==> src/rtl/nand_cmd_seq_pkg.sv <==
// Shared types for the NAND command/address sequencer: entry encodings,
// FSM states and the delay-counter width.
package nand_cmd_pkg;
  localparam int CNT_W = 8;

  typedef enum logic [1:0] {
    CT_CMD  = 2'd0,
    CT_ADDR = 2'd1,
    CT_WAIT = 2'd2,
    CT_END  = 2'd3
  } cmd_type_e;

  typedef enum logic [2:0] {
    S_IDLE, S_CE_SETUP, S_ACTIVE, S_LATCH, S_HOLD, S_WAIT, S_CE_HOLD
  } state_e;

  // Counters run count-1 down to 0; a zero count still costs one cycle.
  function automatic logic [CNT_W-1:0] cnt_ld(input int n);
    return (n <= 0) ? '0 : CNT_W'(n - 1);
  endfunction

  function automatic state_e dispatch(input cmd_type_e t);
    case (t)
      CT_CMD, CT_ADDR: return S_LATCH;
      CT_WAIT:         return S_WAIT;
      default:         return S_CE_HOLD;
    endcase
  endfunction
endpackage

==> src/rtl/nand_cmd_seq_if.sv <==
// Entry stream in, PHY control/write-data out.
interface nand_cmd_seq_if #(parameter int DQ_WIDTH = 8);
  import nand_cmd_pkg::*;
  logic                cmd_valid, cmd_ready;
  cmd_type_e           cmd_type;
  logic [DQ_WIDTH-1:0] cmd_data;
  logic                cmd_ce, wp_n, busy;
  logic                ctrl_cle, ctrl_ale, ctrl_wrn, ctrl_wpn;
  logic [1:0]          ctrl_cen;
  logic                dq_oe_n, dqs_oe_n;
  logic [DQ_WIDTH-1:0] wr_data_rise, wr_data_fall;

  modport slave (
    input  cmd_valid, cmd_type, cmd_data, cmd_ce, wp_n,
    output cmd_ready, busy, ctrl_cle, ctrl_ale, ctrl_wrn, ctrl_wpn,
           ctrl_cen, dq_oe_n, dqs_oe_n, wr_data_rise, wr_data_fall
  );
  modport master (
    output cmd_valid, cmd_type, cmd_data, cmd_ce, wp_n,
    input  cmd_ready, busy, ctrl_cle, ctrl_ale, ctrl_wrn, ctrl_wpn,
           ctrl_cen, dq_oe_n, dqs_oe_n, wr_data_rise, wr_data_fall
  );
endinterface

==> src/rtl/nand_dly_cnt.sv <==
// Loadable down-counter; done while the count sits at zero.
module nand_dly_cnt import nand_cmd_pkg::*; (
  input  logic             clk0,
  input  logic             rst0_n,
  input  logic             i_load,
  input  logic [CNT_W-1:0] i_val,
  output logic             o_done
);
  logic [CNT_W-1:0] r_cnt;

  always_ff @(posedge clk0 or negedge rst0_n) begin
    if (!rst0_n)              r_cnt <= '0;
    else if (i_load)          r_cnt <= i_val;
    else if (r_cnt != '0)     r_cnt <= r_cnt - 1'b1;
  end

  assign o_done = (r_cnt == '0);
endmodule

==> src/rtl/nand_cmd_seq.sv <==
// ONFI CMD/ADDR latch sequencer: frames CE#, strobes CLE/ALE and spaces cycles
// by TCS/TCAH/TCH; all PHY-facing outputs are Moore flops.
module nand_cmd_seq import nand_cmd_pkg::*; #(
  parameter int DQ_WIDTH = 8,
  parameter int TCS      = 3,
  parameter int TCAH     = 1,
  parameter int TCH      = 2
) (
  input logic           clk0,
  input logic           rst0_n,
  nand_cmd_seq_if.slave bus
);
  state_e              r_state, w_nxt;
  cmd_type_e           r_type, w_type;
  logic [DQ_WIDTH-1:0] r_byte, w_byte, r_wr;
  logic                r_rdy, r_busy, r_cle, r_ale, r_dq_oe_n, r_wpn;
  logic [1:0]          r_cen;
  logic                w_acc, w_done, w_ld;
  logic [CNT_W-1:0]    w_ld_val;

  assign w_acc = bus.cmd_valid & r_rdy;
  // ACTIVE dispatches the live entry; CE_SETUP dispatches the stored opener.
  assign w_type = (r_state == S_ACTIVE) ? bus.cmd_type : r_type;
  assign w_byte = (r_state == S_ACTIVE) ? bus.cmd_data : r_byte;

  always_comb begin
    w_nxt = r_state;
    case (r_state)
      S_IDLE:         if (w_acc && bus.cmd_type != CT_END) w_nxt = S_CE_SETUP;
      S_CE_SETUP:     if (w_done) w_nxt = dispatch(w_type);
      S_ACTIVE:       if (w_acc)  w_nxt = dispatch(w_type);
      S_LATCH:        w_nxt = S_HOLD;
      S_HOLD, S_WAIT: if (w_done) w_nxt = S_ACTIVE;
      S_CE_HOLD:      if (w_done) w_nxt = S_IDLE;
      default:        w_nxt = S_IDLE;
    endcase
  end

  // Every timed state is entered from a different state, so load on any change.
  always_comb begin
    w_ld     = (w_nxt != r_state);
    w_ld_val = '0;
    case (w_nxt)
      S_CE_SETUP: w_ld_val = cnt_ld(TCS);
      S_HOLD:     w_ld_val = cnt_ld(TCAH);
      S_WAIT:     w_ld_val = cnt_ld(int'(w_byte));
      S_CE_HOLD:  w_ld_val = cnt_ld(TCH);
      default:    w_ld_val = '0;
    endcase
  end

  nand_dly_cnt u_cnt (
    .clk0   (clk0),
    .rst0_n (rst0_n),
    .i_load (w_ld),
    .i_val  (w_ld_val),
    .o_done (w_done)
  );

  always_ff @(posedge clk0 or negedge rst0_n) begin
    if (!rst0_n) begin
      r_state   <= S_IDLE;
      r_type    <= CT_CMD;
      r_byte    <= '0;
      r_rdy     <= 1'b0;
      r_busy    <= 1'b0;
      r_cle     <= 1'b0;
      r_ale     <= 1'b0;
      r_cen     <= 2'b11;
      r_dq_oe_n <= 1'b1;
      r_wr      <= '0;
    end else begin
      r_state <= w_nxt;
      if (w_acc && r_state == S_IDLE) begin
        r_type <= bus.cmd_type;
        r_byte <= bus.cmd_data;
      end
      r_rdy     <= (w_nxt == S_IDLE) || (w_nxt == S_ACTIVE);
      r_busy    <= (w_nxt != S_IDLE);
      r_cle     <= (w_nxt == S_LATCH) && (w_type == CT_CMD);
      r_ale     <= (w_nxt == S_LATCH) && (w_type == CT_ADDR);
      r_dq_oe_n <= !((w_nxt == S_LATCH) || (w_nxt == S_HOLD));
      if (w_nxt == S_LATCH) r_wr <= w_byte;
      // Chip select is fixed by the opening entry and held until release.
      if (w_nxt == S_IDLE)        r_cen <= 2'b11;
      else if (r_state == S_IDLE) r_cen <= bus.cmd_ce ? 2'b01 : 2'b10;
    end
  end

  always_ff @(posedge clk0 or negedge rst0_n) begin
    if (!rst0_n) r_wpn <= 1'b0;
    else         r_wpn <= bus.wp_n;
  end

  assign bus.cmd_ready    = r_rdy;
  assign bus.busy         = r_busy;
  assign bus.ctrl_cle     = r_cle;
  assign bus.ctrl_ale     = r_ale;
  assign bus.ctrl_wrn     = 1'b1;
  assign bus.ctrl_wpn     = r_wpn;
  assign bus.ctrl_cen     = r_cen;
  assign bus.dq_oe_n      = r_dq_oe_n;
  assign bus.dqs_oe_n     = 1'b1;
  assign bus.wr_data_rise = r_wr;
  assign bus.wr_data_fall = r_wr;
endmodule
==> src/flat_wrapper.sv <==
// flat-port wrapper written by rule: the top's interface ports become plain ports
module nand_cmd_seq_flat import nand_cmd_pkg::*;
#(
  parameter int DQ_WIDTH = 8,
  parameter int TCS      = 3,
  parameter int TCAH     = 1,
  parameter int TCH      = 2
)
  (clk0, rst0_n, bus_cmd_valid, bus_cmd_type, bus_cmd_data, bus_cmd_ce, bus_wp_n, bus_cmd_ready, bus_busy, bus_ctrl_cle, bus_ctrl_ale, bus_ctrl_wrn, bus_ctrl_wpn, bus_ctrl_cen, bus_dq_oe_n, bus_dqs_oe_n, bus_wr_data_rise, bus_wr_data_fall);
  nand_cmd_seq_if #(.DQ_WIDTH(DQ_WIDTH)) bus_i ();
  input logic clk0;
  input logic rst0_n;
  input wire logic [$bits(bus_i.cmd_valid)-1:0] bus_cmd_valid;
  input wire logic [$bits(bus_i.cmd_type)-1:0] bus_cmd_type;
  input wire logic [$bits(bus_i.cmd_data)-1:0] bus_cmd_data;
  input wire logic [$bits(bus_i.cmd_ce)-1:0] bus_cmd_ce;
  input wire logic [$bits(bus_i.wp_n)-1:0] bus_wp_n;
  output wire logic [$bits(bus_i.cmd_ready)-1:0] bus_cmd_ready;
  output wire logic [$bits(bus_i.busy)-1:0] bus_busy;
  output wire logic [$bits(bus_i.ctrl_cle)-1:0] bus_ctrl_cle;
  output wire logic [$bits(bus_i.ctrl_ale)-1:0] bus_ctrl_ale;
  output wire logic [$bits(bus_i.ctrl_wrn)-1:0] bus_ctrl_wrn;
  output wire logic [$bits(bus_i.ctrl_wpn)-1:0] bus_ctrl_wpn;
  output wire logic [$bits(bus_i.ctrl_cen)-1:0] bus_ctrl_cen;
  output wire logic [$bits(bus_i.dq_oe_n)-1:0] bus_dq_oe_n;
  output wire logic [$bits(bus_i.dqs_oe_n)-1:0] bus_dqs_oe_n;
  output wire logic [$bits(bus_i.wr_data_rise)-1:0] bus_wr_data_rise;
  output wire logic [$bits(bus_i.wr_data_fall)-1:0] bus_wr_data_fall;
  assign bus_i.cmd_valid = bus_cmd_valid;
  assign bus_i.cmd_type = bus_cmd_type;
  assign bus_i.cmd_data = bus_cmd_data;
  assign bus_i.cmd_ce = bus_cmd_ce;
  assign bus_i.wp_n = bus_wp_n;
  assign bus_cmd_ready = bus_i.cmd_ready;
  assign bus_busy = bus_i.busy;
  assign bus_ctrl_cle = bus_i.ctrl_cle;
  assign bus_ctrl_ale = bus_i.ctrl_ale;
  assign bus_ctrl_wrn = bus_i.ctrl_wrn;
  assign bus_ctrl_wpn = bus_i.ctrl_wpn;
  assign bus_ctrl_cen = bus_i.ctrl_cen;
  assign bus_dq_oe_n = bus_i.dq_oe_n;
  assign bus_dqs_oe_n = bus_i.dqs_oe_n;
  assign bus_wr_data_rise = bus_i.wr_data_rise;
  assign bus_wr_data_fall = bus_i.wr_data_fall;
  nand_cmd_seq #(.DQ_WIDTH(DQ_WIDTH), .TCS(TCS), .TCAH(TCAH), .TCH(TCH)) u_core (.clk0(clk0), .rst0_n(rst0_n), .bus(bus_i));
endmodule
==> config.mk <==
export PLATFORM = asap7
export DESIGN_NAME = nand_cmd_seq_flat
export DESIGN_NICKNAME = d
export VERILOG_FILES = /design/src/rtl/nand_cmd_seq_pkg.sv /design/src/rtl/nand_cmd_seq_if.sv /design/src/rtl/nand_dly_cnt.sv /design/src/rtl/nand_cmd_seq.sv /design/src/flat_wrapper.sv
export SDC_FILE = /design/constraint.sdc
export NUM_CORES = 1
export LEC_CHECK = 0
export BUFFER_PORTS_ARGS = -buffer_cell BUFx4_ASAP7_75t_R
export CAP_MARGIN = 20
export CORE_MARGIN = 2
export CORE_UTILIZATION = 45
export CORNER = TC
export CTS_BUF_LIST = BUFx16f_ASAP7_75t_R
export DETAILED_ROUTE_END_ITERATION = 12
export PLACE_DENSITY = 0.72
export SETUP_SLACK_MARGIN = 2.0
export SLEW_MARGIN = 20
export SYNTH_ARGS = -nofsm -noshare
export SYNTH_HDL_FRONTEND = slang
export SYNTH_SLANG_ARGS = --single-unit
export TNS_END_PERCENT = 30
==> constraint.sdc <==
# times in ps, capacitances in fF
create_clock -name clk0 -period 370 [get_ports clk0]
set_input_delay 55.5 -clock clk0 [delete_from_list [all_inputs] [get_ports clk0]]
set_output_delay 55.5 -clock clk0 [all_outputs]
set_load 1 [all_outputs]
After elaboration in Yosys (flattened, before gate mapping)
Index checks and enable logic that the tools add are counted.
- register bits: 37
- logic and storage cells: 65
- add/subtract/negate cells: 2
- $lt $le $gt $ge: 1
- equal/unequal tests: 16
- mux-type cells: 16
- bitwise logic cells: 1
- reduce and logical (&&, ||, !) cells: 17
- operators with widths (kind ; number):
    8-bit 2-to-1 mux ; 4
    8-bit one-hot mux with 3 select lines ; 1
    3-bit == test, second input constant ; 6
    3-bit one-hot mux with 6 select lines ; 1
    8-bit by 1-bit subtractor with 8-bit output, second input constant ; 2
    3-bit 2-to-1 mux ; 5
    3-bit by 2-bit == test with 1-bit output, second input constant ; 4
    8-bit by 1-bit less-or-equal comparator with 1-bit output, second input constant ; 1
    8-bit zero test ; 1
    2-bit 2-to-1 mux ; 4
    8-bit nonzero test ; 1
    3-bit by 1-bit == test with 1-bit output, second input constant ; 2
    3-bit zero test ; 2
    3-bit one-hot mux with 2 select lines ; 1
    1-bit logical AND ; 4
    2-bit nonzero test ; 2
    2-bit OR reduction ; 2
    3-bit != test ; 1
    3-bit nonzero test ; 1
    2-bit by 1-bit == test with 1-bit output, second input constant ; 1
    2-bit == test, second input constant ; 1
    2-bit zero test ; 1
    1-bit logical OR ; 2
    2-bit != test, second input constant ; 1
    other kinds (2) ; 2

Logic depth before layout (Yosys ltp)
- depth after elaboration: 10
- depth in mapped cells: 9
- mapped depth without buffers: 7

By module
From an unflattened synthesis, not the netlist that was laid out.
- cell total of the unflattened synthesis: 258
- area total of the unflattened synthesis: 35.546 um^2
- modules (own cells, without submodules) (module ; instances ; cells an instance ; area an instance (um^2)):
    nand_cmd_seq ; 1 ; 214 ; 28.314
    nand_dly_cnt ; 1 ; 44 ; 7.232

Worst setup path after synthesis
OpenSTA, ideal clock, no wires.
- path type: register to register
- from: register u_core.u_cnt.r_cnt[1]
- to: register u_core.u_cnt.r_cnt[6]
- library setup time: 19.0 ps
- arrival time: 298.4 ps
- data required time: 351.0 ps
- setup slack: 52.6 ps
- stages on the path, launching flop included: 10
- cells stage by stage: DFFASRHQNx1 AND4x1 BUFx6f AND4x1 OA221x2 NOR2x2 INVx6 AND4x1 BUFx6f AO31x2
- cells in the longest elaborated chain, start to end: 6
- ends and longest elaborated chain (item ; RTL line ; source):
    from (decl) ; nand_dly_cnt.sv:9 ; logic [CNT_W-1:0] r_cnt;
    from (signal assigned) ; nand_dly_cnt.sv:13 ; else if (i_load) r_cnt <= i_val;
    from (signal assigned) ; nand_dly_cnt.sv:14 ; else if (r_cnt != '0) r_cnt <= r_cnt - 1'b1;
    8-bit zero test * ; nand_dly_cnt.sv:17 ; assign o_done = (r_cnt == '0);
    3-bit 2-to-1 mux (on tied branches) ; nand_cmd_seq.sv:34, nand_cmd_seq.sv:30, nand_cmd_seq.sv:33 ;
    3-bit one-hot mux with 6 select lines * ; nand_cmd_seq.sv:28 ; case (r_state)
    named net u_core.w_nxt[0] ; nand_cmd_seq.sv:13 ; state_e r_state, w_nxt;
    3-bit == test / 3-bit by 1-bit == test with 1-bit output (equally long branches) ; nand_cmd_seq.sv:43 ; case (w_nxt)
    8-bit one-hot mux with 3 select lines ; nand_cmd_seq.sv:43 ;
    8-bit 2-to-1 mux ; nand_dly_cnt.sv:13 ;
The timed path passes the listed nets; every way through them passes the cells marked *. The select of a mux whose other input is x is not followed.
A chain may end at the register's enable or synchronous reset.

Worst setup path after layout
- from: register u_core.u_cnt.r_cnt[0]
- to: register u_core.u_cnt.r_cnt[3]
Same word-level chain as after synthesis.

==> impl_summary.md <==
Status
The run finished with clean final reports.

Timing
Measured against its own limit, the worst slew margin works out to 71.6%. After layout, the minimum clock period comes to 351 ps. Setup repair after global routing left no endpoint under its margin. The worst setup skew after layout is 3.02 ps. The final hold violation count is 0.

The final sum of negative setup slack is 0 ps. The final count of pins violating max slew is 0. The actual slew at the worst max-slew pin is 90.8 ps. The final critical path takes up 94.9% of the cycle.

The post-route worst setup slack is 18.9 ps. Setup violations remaining at the end of the flow were counted as 0. Derived from the worst setup path, the maximum achievable clock frequency is 2850 MHz.

Worst setup path
The launch instance of the worst register-to-register path is u_core.u_cnt.r_cnt[0]. The delay of the slowest cell on the worst path is 68 ps. Of all nets on the critical path, the largest fanout is 10. The data arrival time at the worst-slack endpoint is 374 ps. The worst setup path is launched from a register. Measured in cells, the most critical reg-to-reg path has a length of 7. The family of cells with the greatest summed delay on the critical path is simple AND/OR/NAND/NOR gates. The slowest stage of the critical path is the DFFASRHQNx1 cell.

Traced cell by cell, the critical path runs through AND4x1, AND4x1, OA221x2, NOR2x2, INVx6, AND4x1, AO31x2. By startpoint and endpoint, the worst setup path is classified as register to register. Together, buffers and inverters on the worst path number 1.

The required time at the endpoint of the critical path is 393 ps. Setup slack on the worst reg-to-reg path comes out at 19 ps. In this design, the critical path's most frequently occurring cell is AND4x1.

STA classifies the critical path endpoint as a register. The worst register-to-register path ends at u_core.u_cnt.r_cnt[3].

Clock network
The count of H-tree levels built during CTS is 2. The number of buffers inserted during clock tree synthesis is 5. The count of cells resized by post-cts repair is 0.

The register clock-pin slew on the reported worst setup and hold paths is 12 ps. TritonCTS built the clock tree. Buffers added to address setup during post-CTS repair amount to 0. The number of sinks driven by the clock tree is 37. The number of buffers added to fix hold violations after cts is 0. The clock passes through at most 2 buffers. The cell at the root of the clock tree is BUFx16f. For the worst-skew pair, the clock arrives at the later sink with an insertion delay of 41 ps.

Floorplanning
The number of core rows is 32. Pin placement for this block handled 41 I/O pins. The die is 13.1 um wide. The core region area is 77.4 um2. From bottom edge to top edge, the die measures 13.1 um. The initial cell density of the core is 47.8%. The floorplan step defined a die boundary enclosing 171 um2.

Pwr
The analysis attributes to net switching a power of 339 uW. The leakage power is 34.4 nW. Of the total power, registers draw 25.8%. The internal power consumption is 549 uW. Dividing total power by cell area gives a power density of 19400 nW/um2. Of the total power, the clock network draws 17.1%. Per report_power, the combinational group accounts for 57.0% of the total. VDD sags by at most 4470 uV. Overall power consumption after layout is estimated at 888 uW. Of the total power, the share spent switching nets is 38.2%.

Yosys
The biggest area consumer among synthesized cells is DFFASRHQNx1. For this run, the number of Yosys warnings is 1. DFFASRHQNx1 is the most common cell in the netlist. Of the synthesized area, sequential elements account for 37.9%. Synthesis produced a netlist whose cell count is 267. Counting flops and latches in the post-synthesis netlist gives 37.

Counting distinct cell types in the post-synthesis netlist gives 38. Counting instances in the post-synthesis netlist gives the leading cell types as DFFASRHQNx1 (37), INVx1 (25), AO21x1 (21). The average cell area after synthesis is 0.139 um2.

The fraction of synthesized cell area taken by the top area cell type is 37.9%. In the post-synthesis netlist, the biggest area contributors are DFFASRHQNx1 (38%), AO31x2 (5.7%), AO21x1 (5.0%). The most common flop cell mapped by yosys is DFFASRHQNx1.

The summed instance area of the synthesized netlist is 37.0 um2. The share of flip-flops with an asynchronous set or reset after synthesis is 100%.

Route
The number of search-and-repair iterations in the first detailed-routing pass is 4. The routed wire length per instance is 1.87 um. The number of violations reported at the end of detailed-routing iteration 0 is 75.

The via count normalized by instance count is 6.47. In this run the remaining antenna-violating nets after routing total 0. The overall via count from detail_route is 2635. For this run, design rule violations remaining after detail routing come to 0.

The final layout contains routed wiring with a total length of 761 um.

Run
Max-cap violations in this run came to 0.

Place
Detailed placement finished with a half-perimeter wire length of 616 um. The placed instances occupy a cell area of 43.9 um2. During placement, the flow inserted port buffers numbering 38. The congestion estimate from routability-driven global placement came to 0.570. Prior to clock tree synthesis, the placed netlist has a worst setup slack of 24.2 ps.

Layout
After routing the design area is 45.8 um2. The number of nets in the finished design is 357. The count of inserted antenna diode cells is 0. The fill cell total of the finished layout is 410.

Cells with a size suffix above 1 make up 39.7% of the layout. The area growth from synthesis to layout is 23.6%.

Hold path
The capture endpoint of the worst hold path is u_core.bus.ctrl_wpn. The min-delay analysis places its worst path in the category input port to register. The worst hold path startpoint is bus_wp_n. The worst hold path depth is 1.

GRT
Across every metal layer, demand over resource in global routing totals 5.54%. The largest net degree at the start of global routing is 38. The first global-routing pass estimated 1.23 mm of wire. The final global-route overflow total is 0. The via count of the first global-routing pass is 2490.
## cell type report
class	instances	area, um2	share of cell area [%]
clock buffer	5	1.60	3.51
clock inverter	3	0.262	0.574
inverter	30	1.46	3.19
multi-input combinational	176	19.6	42.9
sequential	37	14.0	30.7
tap	64	1.87	4.08
tie	39	1.71	3.73
timing repair buffer	53	5.19	11.3
## how the worst max path moves through the flow
stage	slack (ps)	cells past startpoint	end	startpoint
after floorplan	53	9	u_core.u_cnt.r_cnt[6]	u_core.u_cnt.r_cnt[1]
after global placement	29	7	u_core.u_cnt.r_cnt[2]	u_core.u_cnt.r_cnt[0]
after detailed placement	24	7	u_core.u_cnt.r_cnt[5]	u_core.u_cnt.r_cnt[0]
after CTS	22	7	u_core.u_cnt.r_cnt[6]	u_core.u_cnt.r_cnt[0]
after global routing	13	7	u_core.u_cnt.r_cnt[6]	u_core.u_cnt.r_cnt[0]
final	19	7	u_core.u_cnt.r_cnt[3]	u_core.u_cnt.r_cnt[0]
## routing by layer
metal	global-route usage (%)	wire (um)
M5	1.41	27
M2	12.4	289
M3	11.5	380
M7	0	0
M4	1.47	63
M6	0	0
## registers in the layout, summed over array words and instances, names as in the netlist
register / cells
u_core.bus.busy: 1
u_core.bus.cmd_ready: 1
u_core.bus.ctrl_ale: 1
u_core.bus.ctrl_cen: 2
u_core.bus.ctrl_cle: 1
u_core.bus.ctrl_wpn: 1
u_core.bus.dq_oe_n: 1
u_core.bus.wr_data_fall: 8
u_core.r_byte: 8
u_core.r_state: 3
u_core.r_type: 2
u_core.u_cnt.r_cnt: 8
## placed cells by master (no fill, tap or decap), drive strengths merged, types with 9 or more instances in the layout
cell	synthesis	final
BUF	23	58
TIEHI	1	39
DFFASRHQN	37	37
INV	30	33
AO21	21	21
AND2	19	19
AND3	16	16
NAND2	15	15
OA21	12	12
NOR2	12	12
AOI21	10	10
OR2	10	10
AND4	10	10
AO31	9	9
## cells by family (layout without fill, tap and decap cells)
family	after synthesis	in the layout	synth area share [%]
XOR/XNOR	7	7	3.03
buffers and inverters	53	91	8.94
AO/OA/AOI/OAI	72	72	25.1
other	1	39	0.118
AND/OR/NAND/NOR	97	97	24.9
flip-flops	37	37	37.9
## stage by stage
stage	util, %	std cells	hold slack, ps
2_1_floorplan	-	305	28.8
4_1_cts	59.1	407	24.4
6_report	59.1	407	24.0
3_5_place_dp	56.7	399	58.9
5_1_grt	59.1	407	23.4
3_3_place_gp	56.7	399	58.5
## power groups by stage
stage / logic (mW) / registers, mW / clock network (mW)
after global routing: 0.531 / 0.233 / 0.157
after global placement: 0.503 / 0.230 / 0
after detailed placement: 0.507 / 0.231 / 0
after floorplan: 0.412 / 0.226 / 0
after CTS: 0.509 / 0.229 / 0.153
final: 0.506 / 0.229 / 0.152
## worst register-to-register path, stage by stage, from the launching register on
cell,delay (ps)
DFFASRHQNx1,68
AND4x1,64
AND4x1,49
OA221x2,31
NOR2x2,21
INVx6,15
AND4x1,55
AO31x2,31
Note: power is estimated with default switching activity, not from simulation.
